[src/rtl/cpu_seq_ctrl_pkg.sv]
// cpu_seq_ctrl_pkg: state encoding and opcode constants shared by the sequencer and execute decode
package cpu_seq_ctrl_pkg;

    typedef enum logic [2:0] {
        S_IDLE   = 3'd0,
        S_FETCH  = 3'd1,
        S_DECODE = 3'd2,
        S_EXEC   = 3'd3,
        S_WB     = 3'd4,
        S_HALT   = 3'd5
    } state_t;

    localparam logic [5:0] OP_SW   = 6'd24;
    localparam logic [5:0] OP_SH   = 6'd26;
    localparam logic [5:0] OP_SB   = 6'd28;
    localparam logic [5:0] OP_HALT = 6'h3f;

    function automatic logic is_store(input logic [5:0] op);
        return op == OP_SW || op == OP_SH || op == OP_SB;
    endfunction

endpackage

[src/rtl/seq_counter32.sv]
// seq_counter32: 32-bit wrapping event counter with enable and synchronous clear
module seq_counter32 (
    input  logic        clk,
    input  logic        rst,
    input  logic        clr,
    input  logic        en,
    output logic [31:0] q
);

    // count enabled events; clear and reset both return to zero
    always_ff @(posedge clk)
        if (rst || clr) q <= 32'd0;
        else if (en) q <= q + 32'd1;

endmodule

[src/rtl/cpu_seq_ctrl.sv]
// cpu_seq_ctrl: multi-cycle FETCH/DECODE/EXEC/WB sequencer owning PC, IR and retired count
module cpu_seq_ctrl
    import cpu_seq_ctrl_pkg::*;
#(
    parameter logic [31:0] RESET_PC = 32'd0,
    parameter logic [5:0]  HALT_OP  = OP_HALT
) (
    input  logic        clk,
    input  logic        rst,
    input  logic        run_i,
    input  logic        step_i,
    input  logic        stop_i,
    input  logic [31:0] imem_data_i,
    input  logic [31:0] nextpc_i,
    input  logic [4:0]  wra_i,
    output logic [31:0] pc_o,
    output logic [31:0] ir_o,
    output logic        rf_we_o,
    output logic        dm_we_o,
    output logic        busy_o,
    output logic        halted_o,
    output logic [31:0] instret_o
);

    state_t state, state_nx;
    logic   cont, stop_pend, stop_nx;

    assign busy_o   = state == S_FETCH || state == S_DECODE || state == S_EXEC || state == S_WB;
    assign halted_o = state == S_HALT;
    assign rf_we_o  = state == S_WB && wra_i != 5'd0;
    assign dm_we_o  = state == S_EXEC && is_store(ir_o[31:26]);

    // next state and stop-pending flag; the flag drops whenever the core leaves the busy states
    always_comb begin
        state_nx = S_IDLE;
        case (state)
            S_IDLE:   state_nx = (run_i || step_i) ? S_FETCH : S_IDLE;
            S_FETCH:  state_nx = S_DECODE;
            S_DECODE: state_nx = ir_o[31:26] == HALT_OP ? S_HALT : S_EXEC;
            S_EXEC:   state_nx = S_WB;
            S_WB:     state_nx = (cont && !stop_pend && !stop_i) ? S_FETCH : S_IDLE;
            S_HALT:   state_nx = S_HALT;
            default:  state_nx = S_IDLE;
        endcase
        stop_nx = (state_nx == S_IDLE || state_nx == S_HALT) ? 1'b0 : stop_pend | (busy_o & stop_i);
    end

    // state register, mode capture, instruction latch and PC update
    always_ff @(posedge clk)
        if (rst) begin
            state     <= S_IDLE;
            pc_o      <= RESET_PC;
            ir_o      <= 32'd0;
            cont      <= 1'b0;
            stop_pend <= 1'b0;
        end else begin
            state     <= state_nx;
            stop_pend <= stop_nx;
            if (state == S_IDLE) cont <= run_i;
            if (state == S_FETCH) ir_o <= imem_data_i;
            if (state == S_WB) pc_o <= nextpc_i;
        end

    seq_counter32 u_instret (
        .clk (clk),
        .rst (rst),
        .clr (1'b0),
        .en  (state == S_WB),
        .q   (instret_o)
    );

endmodule

[config.mk]
export PLATFORM = asap7
export DESIGN_NAME = cpu_seq_ctrl
export DESIGN_NICKNAME = d
export VERILOG_FILES = /design/src/rtl/cpu_seq_ctrl_pkg.sv /design/src/rtl/seq_counter32.sv /design/src/rtl/cpu_seq_ctrl.sv
export SDC_FILE = /design/constraint.sdc
export NUM_CORES = 1
export LEC_CHECK = 0
export BUFFER_PORTS_ARGS = -buffer_cell BUFx2_ASAP7_75t_R
export CAP_MARGIN = 20
export CORE_ASPECT_RATIO = 0.9
export CORE_MARGIN = 0.75
export CORE_UTILIZATION = 52
export CORNER = TC
export DETAILED_ROUTE_END_ITERATION = 6
export HOLD_SLACK_MARGIN = 12.0
export PLACE_DENSITY_LB_ADDON = 0.3
export SLEW_MARGIN = 30
export SYNTH_ARGS = -nofsm -noshare
export SYNTH_HDL_FRONTEND = slang
export SYNTH_SLANG_ARGS = --single-unit
[constraint.sdc]
# times in ps, capacitances in fF
create_clock -name clk -period 480 [get_ports clk]
set_input_delay 144 -clock clk [delete_from_list [all_inputs] [get_ports clk]]
set_output_delay 144 -clock clk [all_outputs]
set_load 3 [all_outputs]
==> results of run 1 <==
## per-layer routing
layer,global-route usage (%),wire (µm)
M2,21.31,494
M3,19.24,625
M4,5.342,150
M5,4.519,75
M6,0,0
M7,0,0
## report_power, final
| part | leakage, nW | total [W] | switching [W] | internal, W |
|---|---|---|---|---|
| logic | 53.5 | 0.0000862 | 0.0000448 | 0.0000414 |
| registers | 22.4 | 0.000275 | 0.00000915 | 0.000266 |
| clock network | 3.22 | 0.000175 | 0.0000799 | 0.0000952 |
| total | 79.1 | 0.000537 | 0.000134 | 0.000403 |
## how the worst max path moves through the flow
| stage | startpoint | endpoint | slack [ps] | cells past startpoint |
|---|---|---|---|---|
| after floorplan | wra_i[4] | rf_we_o | 127 | 2 |
| after global placement | state[2] | rf_we_o | 80 | 5 |
| after detailed placement | state[2] | rf_we_o | 74 | 5 |
| after CTS | state[2] | rf_we_o | 26 | 5 |
| after global routing | state[2] | rf_we_o | 11 | 5 |
| final | state[2] | rf_we_o | 28 | 5 |
## cell usage after synthesis
library cell | count | area [µm²]
INVx1 | 107 | 4.680
DFFHQNx1 | 101 | 29.45
OA211x2 | 69 | 8.048
OR3x1 | 50 | 4.374
NAND2x1 | 37 | 3.237
BUFx2 | 31 | 2.260
AND2x2 | 19 | 1.662
OR4x1 | 19 | 1.939
XNOR2x2 | 17 | 2.726
AND3x1 | 12 | 1.050
NOR2x1 | 9 | 0.7873
OAI21x1 | 9 | 1.050
OR2x2 | 9 | 0.7873
OR5x1 | 9 | 1.050
AO21x1 | 5 | 0.4374
OA21x2 | 5 | 0.5103
AND4x1 | 4 | 0.4082
NAND2x2 | 4 | 0.5832
AND5x1 | 2 | 0.2333
AO31x2 | 2 | 0.4666
AOI21x1 | 2 | 0.2333
BUFx3 | 1 | 0.08748
BUFx6f | 1 | 0.1458
OA33x2 | 1 | 0.1458
OR5x2 | 1 | 0.1312
## final cells by class
class | count | area [µm²]
well taps | 78 | 2.274
repair buffers | 179 | 13.19
fillers | 662 | 43.26
multi-input cells | 285 | 29.86
clock buffers | 15 | 2.347
inverters | 107 | 4.695
flip-flops and latches | 101 | 29.47
## through the flow
| step | instance area, µm² | hold slack, ps | utilization, % | power [W] | worst slack [ps] |
|---|---|---|---|---|---|
| 5_1_grt | 81.84 | 68.09 | 65.42 | 0.0005515 | 10.57 |
| 6_report | 81.84 | 65.50 | 65.42 | 0.0005366 | 28.06 |
| 2_1_floorplan | 66.48 | 64.60 | - | 0.0003457 | 127.3 |
| 4_1_cts | 81.84 | 65.51 | 65.42 | 0.0005395 | 25.83 |
| 3_5_place_dp | 79.48 | 66.03 | 63.53 | 0.0003721 | 74.26 |
| 3_3_place_gp | 79.48 | 65.80 | 63.53 | 0.0003711 | 79.94 |
## kinds of logic after synthesis
kind of cell | count (synthesis)
buf+inv | 140
xor+xnor | 17
flops | 101
simple gates | 175
compound gates | 93
## sequential cells by signal, summed over array words and instances, names as in the netlist
name	count
state	3
stop_pend	1
pc_o	32
cont	1
ir_o	32
u_instret.q	32
## repair_timing
action	in CTS	in global routing
resized for setup	1	0
hold buffers	0	0
setup buffers	0	0
endpoints found under the setup margin	1	0
## worst min-delay path, cell delays in order, from the launching register on
cell	delay, ps
DFFHQNx1	57
OAI21x1	10
AND3x1	16
==> impl_metrics.csv, run 1 <==
group,metric,value,unit
clocking,cts.sinks,101,
worst_setup_path,crit_top_cell,"INVx1",
floorplan,dieArea,164.0,µm²
outcome,outcome,"finished clean",
yosys,ys_ff_latch,101,
flow_run,drv_cap,0,
sta,rsz0062_at_grt,"no",
floorplan,io_pins,174,
worst_setup_path,cp_max_fo,17,
clocking,cts_tree,"done",
worst_setup_path,crit_slowest_cell,"DFFHQNx2",
power,vdd_drop_max,2.011,mV
yosys,syn-cell-area,66.49,µm²
yosys,synthAdderAreaFrac,0,%
worst_hold_path,min_to,"cont",
grt,grt_max_degree,65,
worst_setup_path,path_buf_inv,3,
worst_hold_path,worstHoldPathCells,2,
floorplan,core_area,125.1,µm²
sta,fin_skew,4.701,ps
routing,wl_per_cell,1.758,µm
placed_design,dpl.hpwl,1001,µm
cells_and_area,final_common_cell,"BUFx2",
sta,max-slew-margin-rel,36.91,%
worst_setup_path,crit_family,"flip-flops",
sta,slew_violations,0,
yosys,syn_inst,526,
clocking,cts_htree_levels,3,
cells_and_area,antenna_cells,0,
power,leakage,79.13,nW
grt,grt_pass1_vias,4977,
floorplan,die_width,13.42,µm
placed_design,port_buffers,173,
floorplan,num_rows,39,
routing,ant_nets,0,
floorplan,dieHeight,12.23,µm
grt,grt.overflow.total,0,
worst_setup_path,startpoint_type,"flop",
cells_and_area,syn_to_final_growth,23.09,%
clocking,cts.reportedPaths.clkPinSlew,28,ps
sta,finalHoldViolCount,0,
clocking,cts_root_buf,"BUFx4",
cells_and_area,most-common-layout-cells,"BUFx2, INVx1, DFFHQNx1",
yosys,yosys.area_share.simple,24.43,%
worst_hold_path,min_from,"cont",
worst_setup_path,ff2ff_path_depth,4,
placed_design,place.gp.congestion,0.5503,
worst_setup_path,cp-end-kind,"output pin",
yosys,synth_comb_area_leader,"simple AND/OR/NAND/NOR gates",
clocking,clk_latency,67,ps
grt,grt_pass1_wl,2180,µm
yosys,ys_types,25,
worst_setup_path,worstPathCellList,"INVx1 > NAND2x1 > INVx1 > OA21x2 > BUFx2",
routing,detail_route.iter0.violations,83,
cells_and_area,final_nets,757,
sta,fin_tns_setup,0,ps
sta,tightest_slew,201.9,ps
cells_and_area,finalNonFillerCells,765,
worst_setup_path,reg2reg_from,"state[2]",
routing,vias,5139,
worst_setup_path,r2r_end,"u_instret.q[29]",
sta,layout_min_cycle_time,451.9,ps
sta,report.final.setup_viol,0,
yosys,synth_warnings,1,
worst_setup_path,cp.arrival,308,ps
worst_setup_path,criticalPathCategory,"flop to output pin",
yosys,synth_xor_area_share,4.101,%
placed_design,dpl.cell_count,750,
routing,drc_errors,0,
yosys,synth-compound-area-share,16.38,%
routing,firstDrtPassIters,4,
routing,vias_per_cell,6.718,
routing,wirelength,1345,µm
sta,fin_crit_sh,94.15,%
sta,fmax,2213,MHz
floorplan,start_util,53.15,%
worst_setup_path,required,336,ps
worst_hold_path,hp-class,"flop to flop",
worst_setup_path,reg2reg_slack,124,ps
clocking,cts_buffers,9,
yosys,syn_nets,600,
yosys,postSynthAreaPerCell,0.1264,µm²
yosys,ys_seq_area_share,44.30,%
worst_setup_path,slowest_delay,92,ps
grt,grtUsageTotal,10.19,%
cells_and_area,drive_above_1_share,47.02,%
clocking,cts_buffer_depth,2,
power,pwr_density_cell,6557,nW/µm²
No activity file was read; power rests on OpenSTA's default activity.
==> run 2: changes to the inputs <==
- CORE_MARGIN: 0.75 -> 1.2
==> impl_metrics.csv, run 2 (same netlist as run 1, synthesis figures left out) <==
group,metric,value,unit
routing,vias_per_cell,6.731,
cells_and_area,multiInputGateArea,29.86,µm²
cells_and_area,final_nets,757,
cells_and_area,most-common-layout-cells,"BUFx2, INVx1, DFFHQNx1",
cells_and_area,final_common_cell,"BUFx2",
sta,finalHoldViolCount,0,
grt,grt_pass1_vias,4987,
worst_setup_path,slowest_delay,81,ps
floorplan,dieArea,187.9,µm²
cells_and_area,syn_to_final_growth,22.59,%
grt,grtUsageTotal,9.253,%
sta,rsz0062_at_grt,"no",
worst_setup_path,crit_slowest_cell,"DFFHQNx1",
cells_and_area,antenna_cells,0,
worst_hold_path,hp-class,"flop to flop",
worst_setup_path,criticalPathCategory,"flop to output pin",
worst_setup_path,cp.arrival,290,ps
placed_design,place_area,79.48,µm²
sta,layout_min_cycle_time,434.4,ps
floorplan,io_pins,174,
clocking,cts_root_buf,"BUFx4",
sta,tightest_slew,196.8,ps
floorplan,dieHeight,13.13,µm
flow_run,drv_cap,0,
worst_setup_path,cp_max_fo,8,
power,leakage,78.49,nW
sta,fin_tns_setup,0,ps
floorplan,die_width,14.32,µm
power,p_total,0.0005187,W
clocking,cts_setup_buffers,0,
sta,report.final.setup_viol,0,
sta,fmax,2302,MHz
clocking,cts.reportedPaths.clkPinSlew,30,ps
sta,fin_skew,4.386,ps
cells_and_area,nFillCells,689,
cells_and_area,finalNonFillerCells,766,
routing,firstDrtPassIters,4,
placed_design,dpl.hpwl,1082,µm
placed_design,port_buffers,173,
sta,fin_crit_sh,90.51,%
placed_design,place.gp.congestion,0.5585,
clocking,cts.sinks,101,
placed_design,dpl.cell_count,750,
worst_setup_path,startpoint_type,"flop",
cells_and_area,drive_above_1_share,46.95,%
routing,vias,5156,
worst_setup_path,worstPathCellList,"INVx1 > NAND2x1 > INVx1 > OA21x2 > BUFx2",
power,vdd_drop_max,1.949,mV
sta,max-slew-margin-rel,38.51,%
worst_setup_path,required,336,ps
clocking,cts_tree,"done",
cells_and_area,largest_registers,"ir_o (32), pc_o (32), u_instret.q (32)",
power,pwr_density_cell,6364,nW/µm²
routing,detail_route.iter0.violations,115,
clocking,clk_latency,67,ps
worst_setup_path,cp-end-kind,"output pin",
routing,wirelength,1430,µm
floorplan,start_util,53.39,%
floorplan,core_area,124.5,µm²
floorplan,num_rows,39,
worst_setup_path,crit_family,"buffers and inverters",
routing,ant_nets,0,
grt,grt.overflow.total,0,
grt,grt_pass1_wl,2314,µm
clocking,cts_htree_levels,3,
routing,wl_per_cell,1.867,µm
cells_and_area,seqCellArea,29.45,µm²
clocking,cts_buffer_depth,2,
clocking,cts_buffers,9,
clocking,ctsHoldBuffers,0,
outcome,outcome,"finished clean",
sta,slew_violations,0,
clocking,ctsResizeCount,0,
cells_and_area,fin_area,81.50,µm²
grt,grt_max_degree,65,
worst_setup_path,path_buf_inv,3,
sta,whs,68.29,ps
routing,drc_errors,0,
worst_setup_path,reg2reg_slack,128,ps
worst_setup_path,crit_top_cell,"INVx1",
[run 2: cell count changes in the layout (fill, tap and decap cells not counted)]
cell and delta:
BUFx2 +1, BUFx24 -1, BUFx4f -2, DFFHQNx1 +1, DFFHQNx2 -1, INVx3 +1, INVx5 +2
[run 2: per-stage QoR]
step	setup WS, ps	util (%)
after floorplan	127.3	-
after global placement	92.29	63.82
after detailed placement	92.41	63.82
after CTS	41.99	65.45
after global routing	26.78	65.45
final	45.57	65.45
[run 2: worst paths after layout]
| path | startpoint | end | depth (start not counted) |
|---|---|---|---|
| setup / recovery | state[2] | rf_we_o | 5 |
| hold / removal | cont | cont | 2 |
| setup reg to reg | state[0] | u_instret.q[29] | 5 |
| hold reg to reg | cont | cont | 2 |
[run 2: where the power goes]
group / internal, W / switching, W / total (W)
Sequential: 0.000266 / 0.00000895 / 0.000275
Combinational: 0.0000414 / 0.0000453 / 0.0000867
Clock: 0.0000726 / 0.0000845 / 0.000157
[run 2: layout make-up]
type | instances | area share [%]
clock buffers | 13 | 2.147
multi-input cells | 285 | 36.64
clock inverters | 3 | 0.3399
inverters | 107 | 5.760
flip-flops and latches | 101 | 36.14
well taps | 78 | 2.791
repair buffers | 179 | 16.19
[run 2: layer usage]
metal	GRT usage (%)	share of wire, %	wire length [µm]
M2	18.43	35	497
M4	6.091	13	188
M7	0	0	0
M3	17.04	45	648
M6	0	0	0
M5	4.223	6.7	96
[run 2: tightest hold or removal path: stages, from the launching register on]
cell	delay (ps)
DFFHQNx1	58
OAI21x1	10
AND3x1	17
==> run 3: changes to the inputs <==
- CORE_UTILIZATION: 52 -> 56
- SYNTH_HIERARCHICAL: unset -> 1
- SYNTH_MINIMUM_KEEP_SIZE: unset -> 0
==> impl_metrics.csv, run 3 <==
group,metric,value,unit
clocking,cts.reportedPaths.clkPinSlew,27,ps
grt,grtUsageTotal,9.831,%
yosys,ys_seq_area_share,43.87,%
power,pwr_density_cell,6181,nW/µm²
clocking,cts_root_buf,"BUFx4",
worst_setup_path,worstPathCellList,"INVx1 > OA211x2 > AND5x1 > BUFx2",
sta,rsz0062_at_grt,"no",
power,vdd_drop_max,2.257,mV
yosys,ys.flop_type,"DFFHQNx1",
placed_design,place_area,79.34,µm²
routing,dr_wl_m4,181,µm
yosys,syn-cell-area,67.13,µm²
power,leakage,78.00,nW
routing,wirelength,1461,µm
flow_run,drv_cap,0,
floorplan,start_util,58.69,%
worst_setup_path,cp_max_fo,7,
routing,wl_m2,558,µm
yosys,postSynthAreaPerCell,0.1288,µm²
placed_design,place_ws,91.95,ps
grt,grt_pass1_vias,4829,
clocking,ctsResizeCount,0,
outcome,outcome,"finished clean",
worst_setup_path,crit_family,"flip-flops",
floorplan,io_pins,174,
power,p_total,0.0005007,W
cells_and_area,drive_above_1_share,46.65,%
sta,max-slew-margin-rel,38.90,%
routing,wl_m3,625,µm
sta,layout_setup_ws,57.41,ps
cells_and_area,final_nets,756,
sta,fin_crit_sh,88.04,%
sta,slew_violations,0,
routing,ant_nets,0,
cells_and_area,antenna_cells,0,
worst_setup_path,cp-end-kind,"output pin",
sta,tightest_slew,195.5,ps
yosys,synth.largest_area_cell,"DFFHQNx1",
clocking,cts_buffers,9,
clocking,cts_setup_buffers,0,
clocking,cts_tree,"done",
placed_design,place.gp.congestion,0.5506,
worst_setup_path,cp.arrival,279,ps
floorplan,num_rows,37,
cells_and_area,most-common-layout-cells,"BUFx2, INVx1, DFFHQNx1",
yosys,syn_inst,521,
yosys,synthTopCellsByCount,"DFFHQNx1, INVx1, OA211x2, OR3x1, NAND2x1",
clocking,cts_buffer_depth,2,
worst_hold_path,hp-class,"flop to flop",
yosys,yosys-top-cells-area,"DFFHQNx1, OA211x2, OR3x1",
floorplan,dieHeight,12.79,µm
cells_and_area,fin_area,81.01,µm²
worst_setup_path,slowest_delay,81,ps
sta,report.final.setup_viol,0,
sta,fmax,2366,MHz
yosys,ys_ff_latch,101,
worst_setup_path,criticalPathCategory,"flop to output pin",
worst_setup_path,startpoint_type,"flop",
yosys,synth_warnings,33,
worst_hold_path,worstHoldPathCells,2,
yosys,yosys.area.top_type_share,43.87,%
worst_setup_path,crit_slowest_cell,"DFFHQNx1",
cells_and_area,syn_to_final_growth,20.68,%
routing,vias_per_cell,6.796,
floorplan,core_area,114.4,µm²
clocking,clk_latency,66,ps
grt,grt_max_degree,70,
routing,detail_route.iter0.violations,92,
routing,firstDrtPassIters,4,
routing,drc_errors,0,
floorplan,die_width,13.94,µm
cells_and_area,final_common_cell,"BUFx2",
yosys,ys_types,33,
sta,layout_min_cycle_time,422.6,ps
routing,wl_per_cell,1.922,µm
placed_design,port_buffers,173,
worst_setup_path,required,336,ps
sta,finalHoldViolCount,0,
clocking,cts_htree_levels,3,
clocking,ctsHoldBuffers,0,
worst_setup_path,path_buf_inv,2,
yosys,async_reset_ff_share,0,%
routing,vias,5165,
cells_and_area,fin_util,70.83,%
cells_and_area,largest_registers,"ir_o (32), pc_o (32), u_instret/q (32)",
worst_setup_path,worstSetupPathDepth,4,
sta,fin_tns_setup,0,ps
placed_design,dpl.hpwl,1101,µm
grt,grt_pass1_wl,2270,µm
sta,fin_skew,3.687,ps
grt,grt.overflow.total,0,
worst_setup_path,ff2ff_path_depth,7,
clocking,cts.sinks,101,
floorplan,dieArea,178.2,µm²
==> run 3: worst paths after layout <==
check	slack, ps	start	to
max reg2reg	122	state[1]	u_instret/q[19]
min	70	u_instret/q[31]	u_instret/q[31]
min reg2reg	70	u_instret/q[31]	u_instret/q[31]
max	57	state[0]	dm_we_o
==> run 3: cells by family after synthesis <==
kind of cell,synth area share [%]
and+or+nand+nor,24.35
buffers and inverters,11.49
other,0.06516
DFF,43.87
AOI/OAI and AO/OA,15.57
xor gates and xnor gates,4.648
==> run 3: cell type report <==
type | instances | area (µm²)
inverters | 102 | 4.505
flip-flops and latches | 101 | 29.45
fillers | 596 | 33.36
multi-input cells | 286 | 29.92
well taps | 74 | 2.158
clock buffers | 15 | 1.662
tie cells | 2 | 0.08748
repair buffers | 180 | 13.22
==> run 3: where the power goes <==
part           switching [W]  leakage (nW)   total, W  internal (W)
sequential        0.00000954          22.3   0.000276      0.000266
combinational      0.0000452          53.6  0.0000870     0.0000418
clock              0.0000767          2.03   0.000138     0.0000612
==> run 3: tightest hold or removal path: stages, from the launching register on <==
cell	delay, ps
DFFHQNx1	60
OAI21x1	10
AND3x1	16
==> run 3: metal layers <==
layer	global-route usage, %	share of wire [%]
M3	17.00	43
M2	22.02	38
M6	0	0
M5	4.599	6.5
M4	5.209	12
M7	0	0
==> run 3: stage by stage <==
stage               cells  hold WS, ps
finish                760        69.68
global route          760        73.58
CTS                   760        69.72
detailed placement    745        69.76
global placement      745        69.38
floorplan             522        67.07
